## src/rtl/seq_divider_pkg.sv

```systemverilog
`default_nettype none
// ============================================================================
//  Module      : seq_divider_pkg
//  Description : Shared definitions for the sequential restoring divider.
//                Holds the controller state encoding and the default
//                dividend/divisor widths.
//  Revision    : 1.0  initial release
// ============================================================================
package seq_divider_pkg;

    // Default widths: dividend/quotient and divisor/remainder
    localparam int XW_DEF = 8;
    localparam int YW_DEF = 4;

    // Controller states
    typedef enum logic [1:0] {
        IDLE = 2'd0,
        CALC = 2'd1,
        DONE = 2'd2
    } state_t;

endpackage : seq_divider_pkg
`default_nettype wire

```

## src/rtl/seq_divider_div_step.sv

```systemverilog
`default_nettype none
// ============================================================================
//  Module      : div_step
//  Description : One combinational restoring-division step. Shifts the next
//                dividend bit into the partial remainder, trial-subtracts the
//                divisor and keeps the difference when it is non-negative,
//                otherwise restores the shifted value.
//  Ports       : i_rem     [YW:0]   partial remainder in
//                i_x_bit            next dividend bit (MSB first)
//                i_divisor [YW-1:0] divisor
//                o_rem     [YW:0]   partial remainder out
//                o_q_bit            quotient bit for this step
//  Revision    : 1.0  initial release
// ============================================================================
module div_step #(
    parameter int YW = 4
) (
    input  logic [YW:0]   i_rem,
    input  logic          i_x_bit,
    input  logic [YW-1:0] i_divisor,
    output logic [YW:0]   o_rem,
    output logic          o_q_bit
);

    // One extra bit of headroom so the MSB of the difference is a true sign
    // bit: the shifted value is below 2^(YW+1) and the divisor below 2^YW.
    logic [YW+1:0] w_shift;
    logic [YW+1:0] w_diff;
    logic          w_neg;

    assign w_shift = {i_rem, i_x_bit};
    assign w_diff  = w_shift - {2'b00, i_divisor};
    assign w_neg   = w_diff[YW+1];

    assign o_q_bit = ~w_neg;
    assign o_rem   = w_neg ? w_shift[YW:0] : w_diff[YW:0];

endmodule : div_step
`default_nettype wire

```

## src/rtl/seq_divider.sv

```systemverilog
`default_nettype none
// ============================================================================
//  Module      : seq_divider
//  Description : Sequential unsigned restoring divider, one quotient bit per
//                clock, MSB first, with valid/ready handshakes on both sides.
//                A zero divisor skips the iterations and returns an all-ones
//                quotient with the low dividend bits as remainder.
//  Ports       : clk, rst (synchronous, active high)
//                x [XW-1:0], y [YW-1:0], in_valid, in_ready  - operand side
//                q [XW-1:0], r [YW-1:0], out_valid, out_ready - result side
//                err (only with SEQ_DIVIDER_DIV0_ERR_EN defined) - result
//                came from a divide by zero
//  Config      : `define SEQ_DIVIDER_DIV0_ERR_EN to add the err output.
//  Constraints : 2 <= XW, 1 <= YW <= XW.
//  Revision    : 1.0  initial release
// ============================================================================
module seq_divider
    import seq_divider_pkg::*;
#(
    parameter int XW = XW_DEF,
    parameter int YW = YW_DEF
) (
    input  logic          clk,
    input  logic          rst,
    input  logic [XW-1:0] x,
    input  logic [YW-1:0] y,
    input  logic          in_valid,
    output logic          in_ready,
    output logic [XW-1:0] q,
    output logic [YW-1:0] r,
    output logic          out_valid,
`ifdef SEQ_DIVIDER_DIV0_ERR_EN
    output logic          err,
`endif
    input  logic          out_ready
);

    localparam int            CW     = $clog2(XW + 1);
    localparam logic [CW-1:0] C_LAST = CW'(XW - 1);

    state_t        r_state;
    logic          r_in_ready;
    logic          r_out_valid;
    logic [XW-1:0] r_q;
    logic [YW-1:0] r_r;
    // Dividend bits shift out of the top while quotient bits shift in at the
    // bottom; after XW steps this register holds the quotient.
    logic [XW-1:0] r_qx;
    logic [YW-1:0] r_y;
    logic [YW:0]   r_rem;
    logic [CW-1:0] r_cnt;
`ifdef SEQ_DIVIDER_DIV0_ERR_EN
    logic          r_err;
`endif

    logic [YW:0]   w_rem_next;
    logic          w_q_bit;
    logic [XW-1:0] w_qx_next;
    logic          w_accept;

    assign w_accept  = in_valid && r_in_ready;
    assign w_qx_next = {r_qx[XW-2:0], w_q_bit};

    div_step #(
        .YW (YW)
    ) u_div_step (
        .i_rem     (r_rem),
        .i_x_bit   (r_qx[XW-1]),
        .i_divisor (r_y),
        .o_rem     (w_rem_next),
        .o_q_bit   (w_q_bit)
    );

    always_ff @(posedge clk) begin
        if (rst) begin
            r_state     <= IDLE;
            r_in_ready  <= 1'b1;
            r_out_valid <= 1'b0;
            r_q         <= '0;
            r_r         <= '0;
            r_qx        <= '0;
            r_y         <= '0;
            r_rem       <= '0;
            r_cnt       <= '0;
`ifdef SEQ_DIVIDER_DIV0_ERR_EN
            r_err       <= 1'b0;
`endif
        end else begin
            case (r_state)
                IDLE: begin
                    if (w_accept) begin
                        r_qx       <= x;
                        r_y        <= y;
                        r_rem      <= '0;
                        r_cnt      <= '0;
                        r_in_ready <= 1'b0;
                        if (y == '0) begin
                            // No iterations needed: publish the fixed
                            // divide-by-zero result on the next cycle.
                            r_state     <= DONE;
                            r_out_valid <= 1'b1;
                            r_q         <= '1;
                            r_r         <= x[YW-1:0];
`ifdef SEQ_DIVIDER_DIV0_ERR_EN
                            r_err       <= 1'b1;
`endif
                        end else begin
                            r_state <= CALC;
`ifdef SEQ_DIVIDER_DIV0_ERR_EN
                            r_err   <= 1'b0;
`endif
                        end
                    end
                end

                CALC: begin
                    r_qx  <= w_qx_next;
                    r_rem <= w_rem_next;
                    r_cnt <= r_cnt + 1'b1;
                    if (r_cnt == C_LAST) begin
                        // Final step: capture the step outputs directly so
                        // the result is visible on the XW-th edge.
                        r_state     <= DONE;
                        r_out_valid <= 1'b1;
                        r_q         <= w_qx_next;
                        r_r         <= w_rem_next[YW-1:0];
                    end
                end

                DONE: begin
                    // in_ready only rises after the hand-off edge, so a new
                    // accept can never share a cycle with a hand-off.
                    if (out_ready) begin
                        r_state     <= IDLE;
                        r_out_valid <= 1'b0;
                        r_in_ready  <= 1'b1;
`ifdef SEQ_DIVIDER_DIV0_ERR_EN
                        r_err       <= 1'b0;
`endif
                    end
                end

                default: begin
                    r_state     <= IDLE;
                    r_out_valid <= 1'b0;
                    r_in_ready  <= 1'b1;
                end
            endcase
        end
    end

    assign in_ready  = r_in_ready;
    assign out_valid = r_out_valid;
    assign q         = r_q;
    assign r         = r_r;
`ifdef SEQ_DIVIDER_DIV0_ERR_EN
    assign err       = r_err;
`endif

endmodule : seq_divider
`default_nettype wire

```

## config.mk

```make
export PLATFORM = asap7
export DESIGN_NAME = seq_divider
export DESIGN_NICKNAME = d
export VERILOG_FILES = /design/src/rtl/seq_divider_pkg.sv /design/src/rtl/seq_divider_div_step.sv /design/src/rtl/seq_divider.sv
export SDC_FILE = /design/constraint.sdc
export NUM_CORES = 1
export LEC_CHECK = 0
export BUFFER_PORTS_ARGS = -buffer_cell BUFx3_ASAP7_75t_R
export CORE_ASPECT_RATIO = 0.6
export CORE_MARGIN = 1
export CORE_UTILIZATION = 55
export CORNER = TC
export DETAILED_ROUTE_END_ITERATION = 12
export PLACE_DENSITY = 0.86
export SYNTH_ARGS = -nofsm -noshare
export SYNTH_HDL_FRONTEND = slang
export SYNTH_HIERARCHICAL = 1
export SYNTH_MINIMUM_KEEP_SIZE = 0
export SYNTH_SLANG_ARGS = --single-unit
export TNS_END_PERCENT = 1
```

## constraint.sdc

```tcl
# times in ps, capacitances in fF
create_clock -name clk -period 440 [get_ports clk]
set_clock_uncertainty 5 [all_clocks]
set_input_delay 88 -clock clk [delete_from_list [all_inputs] [get_ports clk]]
set_output_delay 88 -clock clk [all_outputs]
set_load 5 [all_outputs]
```

==> metrics, run 1 <==
die width=11.37 um; Setup-failing EPs final=0; Setup CP Type=flip-flop to flip-flop; TritonCTS clock tree=done; Clock Tree Buf Depth=2; Synth Cell Area=28.96 um2; htree depth=2; register bit total from synthesis=37; port bufs=29; RePlAce Congestion=0.5128; num rows=20; largest family of logic cells by synthesized area=compound AO/OA/AOI/OAI gates; via count=1959; arrival time at the worst endpoint=419 ps; Reg power frac=42.5%; Compound-Gate Fraction of Synth Area=26.59%; Slew Viols, Final=0; library cells used by synthesis=36; Critical Path Start Type=flip-flop; sequential fraction of the synthesis area=37.26%; fraction of registers with async set/reset=0%; Pwr per Cell Area=10240 mW/mm2; proportion of power drawn by combinational gates=42.3%; global-route wire length before repair=829 um; layout cell share with drive strength beyond 1=31.84%; slew of the pin with the lowest slew margin=133.4 ps; DRC=0; CP required=476 ps; total wire length=485 um; period utilization=87.11%; Main synth FF type=DFFHQNx1; adder-cell area share of the yosys netlist=1.662%; antenna-violating nets left=0; crit end category=flip-flop; vias per cell=6.874; number of detailed-routing iterations run before antenna repair=4; Tmin final=383.3 ps; net load switching power=121.9 uW; die extent in y=7.620 um; Setup TNS=0 ps; sw frac=37.09%; number of global-route vias before repair=1843; root buffer cell=BUFx2; core area=50.16 um2; RSZ-0062 raised after global routing=no; Antenna Cells=0; global route overflow=0; outcome=finished clean; simple-gate share of the synthesized area=21.00%; clock power share=15.2%; Detailed Route Iter0 Violations=38; final hold viol count=0; Post-Synthesis Net Count=238; dpl hpwl=350.6 um; cts hold-fix bufs=0; most common cell after layout, fill and taps aside=INVx1; Initial Util=57.73%; Leak=0.02690 uW; clock sink count=37; commonest cells after routing, fill and taps aside=38 x INVx1, 37 x DFFHQNx1, 29 x BUFx3; Max Cap Viol=0; CP max FO=7; YS warnings=33; clock-pin slew on the worst setup and hold paths=33 ps; Mean Syn Cell Area=0.1310 um2; largest net degree at the start of global routing=26; cell internal pwr=206.8 uW; NumNets Final=262; Worst-Skew Late Latency=53 ps; DR WL/cell=1.702 um; Slew HR=58.30%; HP Class=input pin to flip-flop; Die ar.=86.62 um2; Mapped Cells=221; XOR/XNOR Fraction of Synth Area=3.474%; Placed Cells=278; WHS=51.40 ps; FILL cells=262; Fmax=2.609 GHz; Total GRT Usage=7.471%; Ports=30; Non-Filler Instances=285; total CTS buffers=5; Post-CTS Setup Inserts=0; Resize count post-CTS=0; Area growth syn-to-layout=10.88%; Worst VDD drop=3696 uV
==> final cells by class <==
cell class	instances	area, um2	area share [%]
clock buffer	7	0.5540	1.726
tap	40	1.166	3.633
timing repair buffer	29	2.537	7.902
sequential	37	10.79	33.61
multi-input combinational	132	15.27	47.55
inverter	40	1.793	5.586
==> layer usage <==
metal  global-route usage, %  wire, um
M2                     17.76       194
M3                     13.77       222
M4                     2.560        46
M5                     2.671        21
M6                         0         0
M7                         0         0
==> stage by stage <==
stage,total power [uW],setup WS (ps),cell area (um2),utilization [%]
CTS,329.6,57.04,32.11,64.01
global placement,282.1,62.89,31.55,62.91
floorplan,266.0,72.00,28.96,-
global route,339.7,46.16,32.11,64.01
finish,328.7,56.73,32.11,64.01
detailed placement,283.6,58.53,31.55,62.91
==> final timing paths <==
check / from / end / slack (ps) / cells past startpoint
worst max-delay path: r_qx[7] / r[0] / 57 / 12
worst min-delay path: out_ready / r_state[1] / 51 / 3
worst max register to register: r_qx[7] / r[0] / 57 / 12
worst min register to register: r_qx[7] / r_qx[7] / 52 / 1
==> logic make-up (layout without fill, tap and decap cells) <==
group,after synthesis,after routing
buffers and inverters,52,76
AOI/OAI and AO/OA,59,59
adders and majority gates,3,3
and+or+nand+nor,64,64
DFF,37,37
xor gates and xnor gates,6,6
==> flip-flops by register name (all words and copies together), names as in the netlist <==
| signal | cells |
|---|---|
| r_qx | 8 |
| r | 4 |
| r_y | 4 |
| out_valid | 1 |
| r_rem | 5 |
| r_state | 2 |
| in_ready | 1 |
| r_cnt | 4 |
| q | 8 |
==> worst max-delay path: stages (launching register included) <==
cell	delay [ps]
DFFHQNx1	61
INVx1	14
INVx1	16
AND2x2	24
FAx1	24
MAJx2	37
AO21x1	23
XOR2x2	46
AND2x4	25
XNOR2x1	20
AND3x1	28
OR4x1	20
AND3x2	27
==> synthesized netlist by cell type, drive strengths merged, types with 5 or more instances <==
cell type	n	share of area [%]
AND2	10	3.7
AND3	11	3.4
AO21	10	3.0
AOI211	17	10
BUF	12	3.8
DFFHQN	37	37
INV	40	6.2
NAND2	24	7.5
OA211	17	6.8
OR3	7	2.1
XNOR2	5	2.9
==> power groups by stage <==
| stage | combinational, uW | clock [uW] | sequential (uW) |
|---|---|---|---|
| finish | 139 | 49.9 | 140 |
| detailed placement | 139 | 0 | 145 |
| global placement | 138 | 0 | 144 |
| global route | 146 | 53.2 | 141 |
| floorplan | 124 | 0 | 142 |
| CTS | 139 | 50.3 | 140 |
No activity file was read; power rests on OpenSTA's default activity.
==> run 2: changes to the inputs <==
- CELL_PAD_IN_SITES_DETAIL_PLACEMENT: unset -> 1
- CELL_PAD_IN_SITES_GLOBAL_PLACEMENT: unset -> 2
- CORE_UTILIZATION: 55 -> 38
- CTS_CLUSTER_DIAMETER: unset -> 8
- PLACE_DENSITY: 0.86 -> 0.89
==> run 2 against run 1 <==
  * Wire length rose by 15%
  * Power rose by 3.2%
  * Non-clock buffer count did not move
  * Core utilization fell by 19 points
  * Via count rose by 1.3%
  * Maximum frequency fell by 1.5%
  * First-iteration DRC count rose by 26%
  * Largest cell class unchanged
  * Largest power group unchanged
==> metrics, run 2 (synthesis gave the netlist of run 1 again) <==
Resize count post-CTS=0 (unchanged); launching point of the worst reg2reg path=r_qx[7]; DRC=0 (unchanged); global route overflow=0 (unchanged); Slew Viols, Final=0 (unchanged); port bufs=29 (unchanged); Setup TNS=0 ps (unchanged); clock sink count=37 (unchanged); largest net degree at the start of global routing=26 (unchanged); total CTS buffers=5 (unchanged); Slew HR=57.34% (-0.96 points); number of global-route vias before repair=2023 (+9.8%); vias per cell=6.771 (-1.5%); total wire length=556 um (+15%); crit end category=flip-flop; HP Class=input pin to flip-flop; outcome=finished clean; layout cell share with drive strength beyond 1=31.84% (unchanged); NumNets Final=262 (unchanged); slowest CP cell=DFFHQNx1; num rows=24 (+20%); Die ar.=116.3 um2 (+34%); Max Cap Viol=0 (unchanged); die width=13.27 um (+17%); core area=72.78 um2 (+45%); Reg2Reg Setup Slack=51 ps (-6 ps); Clock Tree Buf Depth=2 (unchanged); cts hold-fix bufs=0 (unchanged); Total GRT Usage=6.258% (-1.2 points); via count=1984 (+1.3%); Cell Chain, Critical Path=INVx1, INVx1, AND2x2, FAx1, MAJx2, AO21x1, XOR2x2, AND2x4, XNOR2x1, AND3x1, OR4x1, AND3x2; WP buf/inv=2 (unchanged); Pwr per Cell Area=10440 mW/mm2 (+2.0%); Post-CTS Setup Inserts=0 (unchanged); CP peak stage delay=59 ps (-2 ps); Initial Util=39.78% (-18 points); slew of the pin with the lowest slew margin=136.5 ps (+3.059 ps); fin worst setup slack=50.78 ps (-5.947 ps); Leak=0.02715 uW (+0.95%); most common cell after layout, fill and taps aside=INVx1; commonest cells after routing, fill and taps aside=38 x INVx1, 37 x DFFHQNx1, 29 x BUFx3; Fmax=2.569 GHz (-1.5%); TritonCTS clock tree=done; Crit. Startpoint=r_qx[7]; dpl hpwl=401.9 um (+15%); Crit path top cell by count=INVx1; final hold viol count=0 (unchanged); placed inst area=31.78 um2 (+0.74%); arrival time at the worst endpoint=428 ps (+8 ps); pre-CTS setup slack=50.36 ps (-8.169 ps); crit-path leading delay family=simple AND/OR/NAND/NOR gates; Area growth syn-to-layout=12.18%; Antenna Cells=0 (unchanged); antenna-violating nets left=0 (unchanged); htree depth=2 (unchanged); clock-pin slew on the worst setup and hold paths=23 ps (-10 ps); Hold Startpoint=out_ready; Critical Path Start Type=flip-flop; Setup CP Type=flip-flop to flip-flop; RePlAce Congestion=0.5192 (+1.2%); Tmin final=389.2 ps (+5.947 ps); root buffer cell=BUFx4; final instance area=32.48 um2 (+1.2%); number of detailed-routing iterations run before antenna repair=3 (-1); Worst-Skew Late Latency=56 ps (+3 ps); RSZ-0062 raised after global routing=no; Worst VDD drop=3329 uV (-9.9%); CP max FO=7 (unchanged); global-route wire length before repair=925 um (+12%); Detailed Route Iter0 Violations=48 (+26%); period utilization=88.46% (+1.4 points); CP required=479 ps (+2 ps); WHS=50.28 ps (-1.119 ps); die extent in y=8.761 um (+15%); fin util=44.63% (-19 points); Ports=30 (unchanged); Setup-failing EPs final=0 (unchanged); DR WL/cell=1.898 um (+12%)
==> run 2: area by class of cell <==
cell class	count	area [um2]
Fill cell	469	40.30
Tap cell	48	1.400
Sequential cell	37	10.79
Inverter	40	1.793
Clock buffer	7	0.6998
Multi-Input combinational cell	132	15.27
Timing Repair Buffer	29	2.537
==> run 2: where the power goes <==
group	leakage [uW]	total [uW]	switching (uW)	internal [uW]
Combinational	0.0181	140	77.8	62.1
Sequential	0.00826	140	13.1	127
Clock	0.000801	59.1	32.1	27.0
Total	0.0272	339	123	216
==> run 2: final timing paths <==
| check | end | cells after the start |
|---|---|---|
| max reg2reg | r[0] | 12 |
| max | r[0] | 12 |
| min reg2reg | q[1] | 1 |
| min | r_state[1] | 3 |
==> run 2: metrics by stage <==
step                total power, uW  instances
floorplan                     266.0        221
global placement              283.6        286
detailed placement            285.2        286
CTS                           341.9        293
global route                  352.1        293
finish                        339.2        293
==> run 2: worst register-to-register path, stage by stage, from the launching register on <==
cell and delay [ps]:
DFFHQNx1 59, INVx1 15, INVx1 17, AND2x2 25
FAx1 24, MAJx2 37, AO21x1 23, XOR2x2 46
AND2x4 27, XNOR2x1 21, AND3x1 30, OR4x1 20
AND3x2 28
==> run 2: layer usage <==
metal / up-vias / track usage [%] / routed length [um]
M3: 69 / 11.34 / 247
M4: 27 / 2.415 / 30
M7: - / 0 / 0
M2: 1098 / 14.90 / 255
M5: 0 / 1.864 / 23
M1: 790 / - / -
M6: 0 / 0 / 0
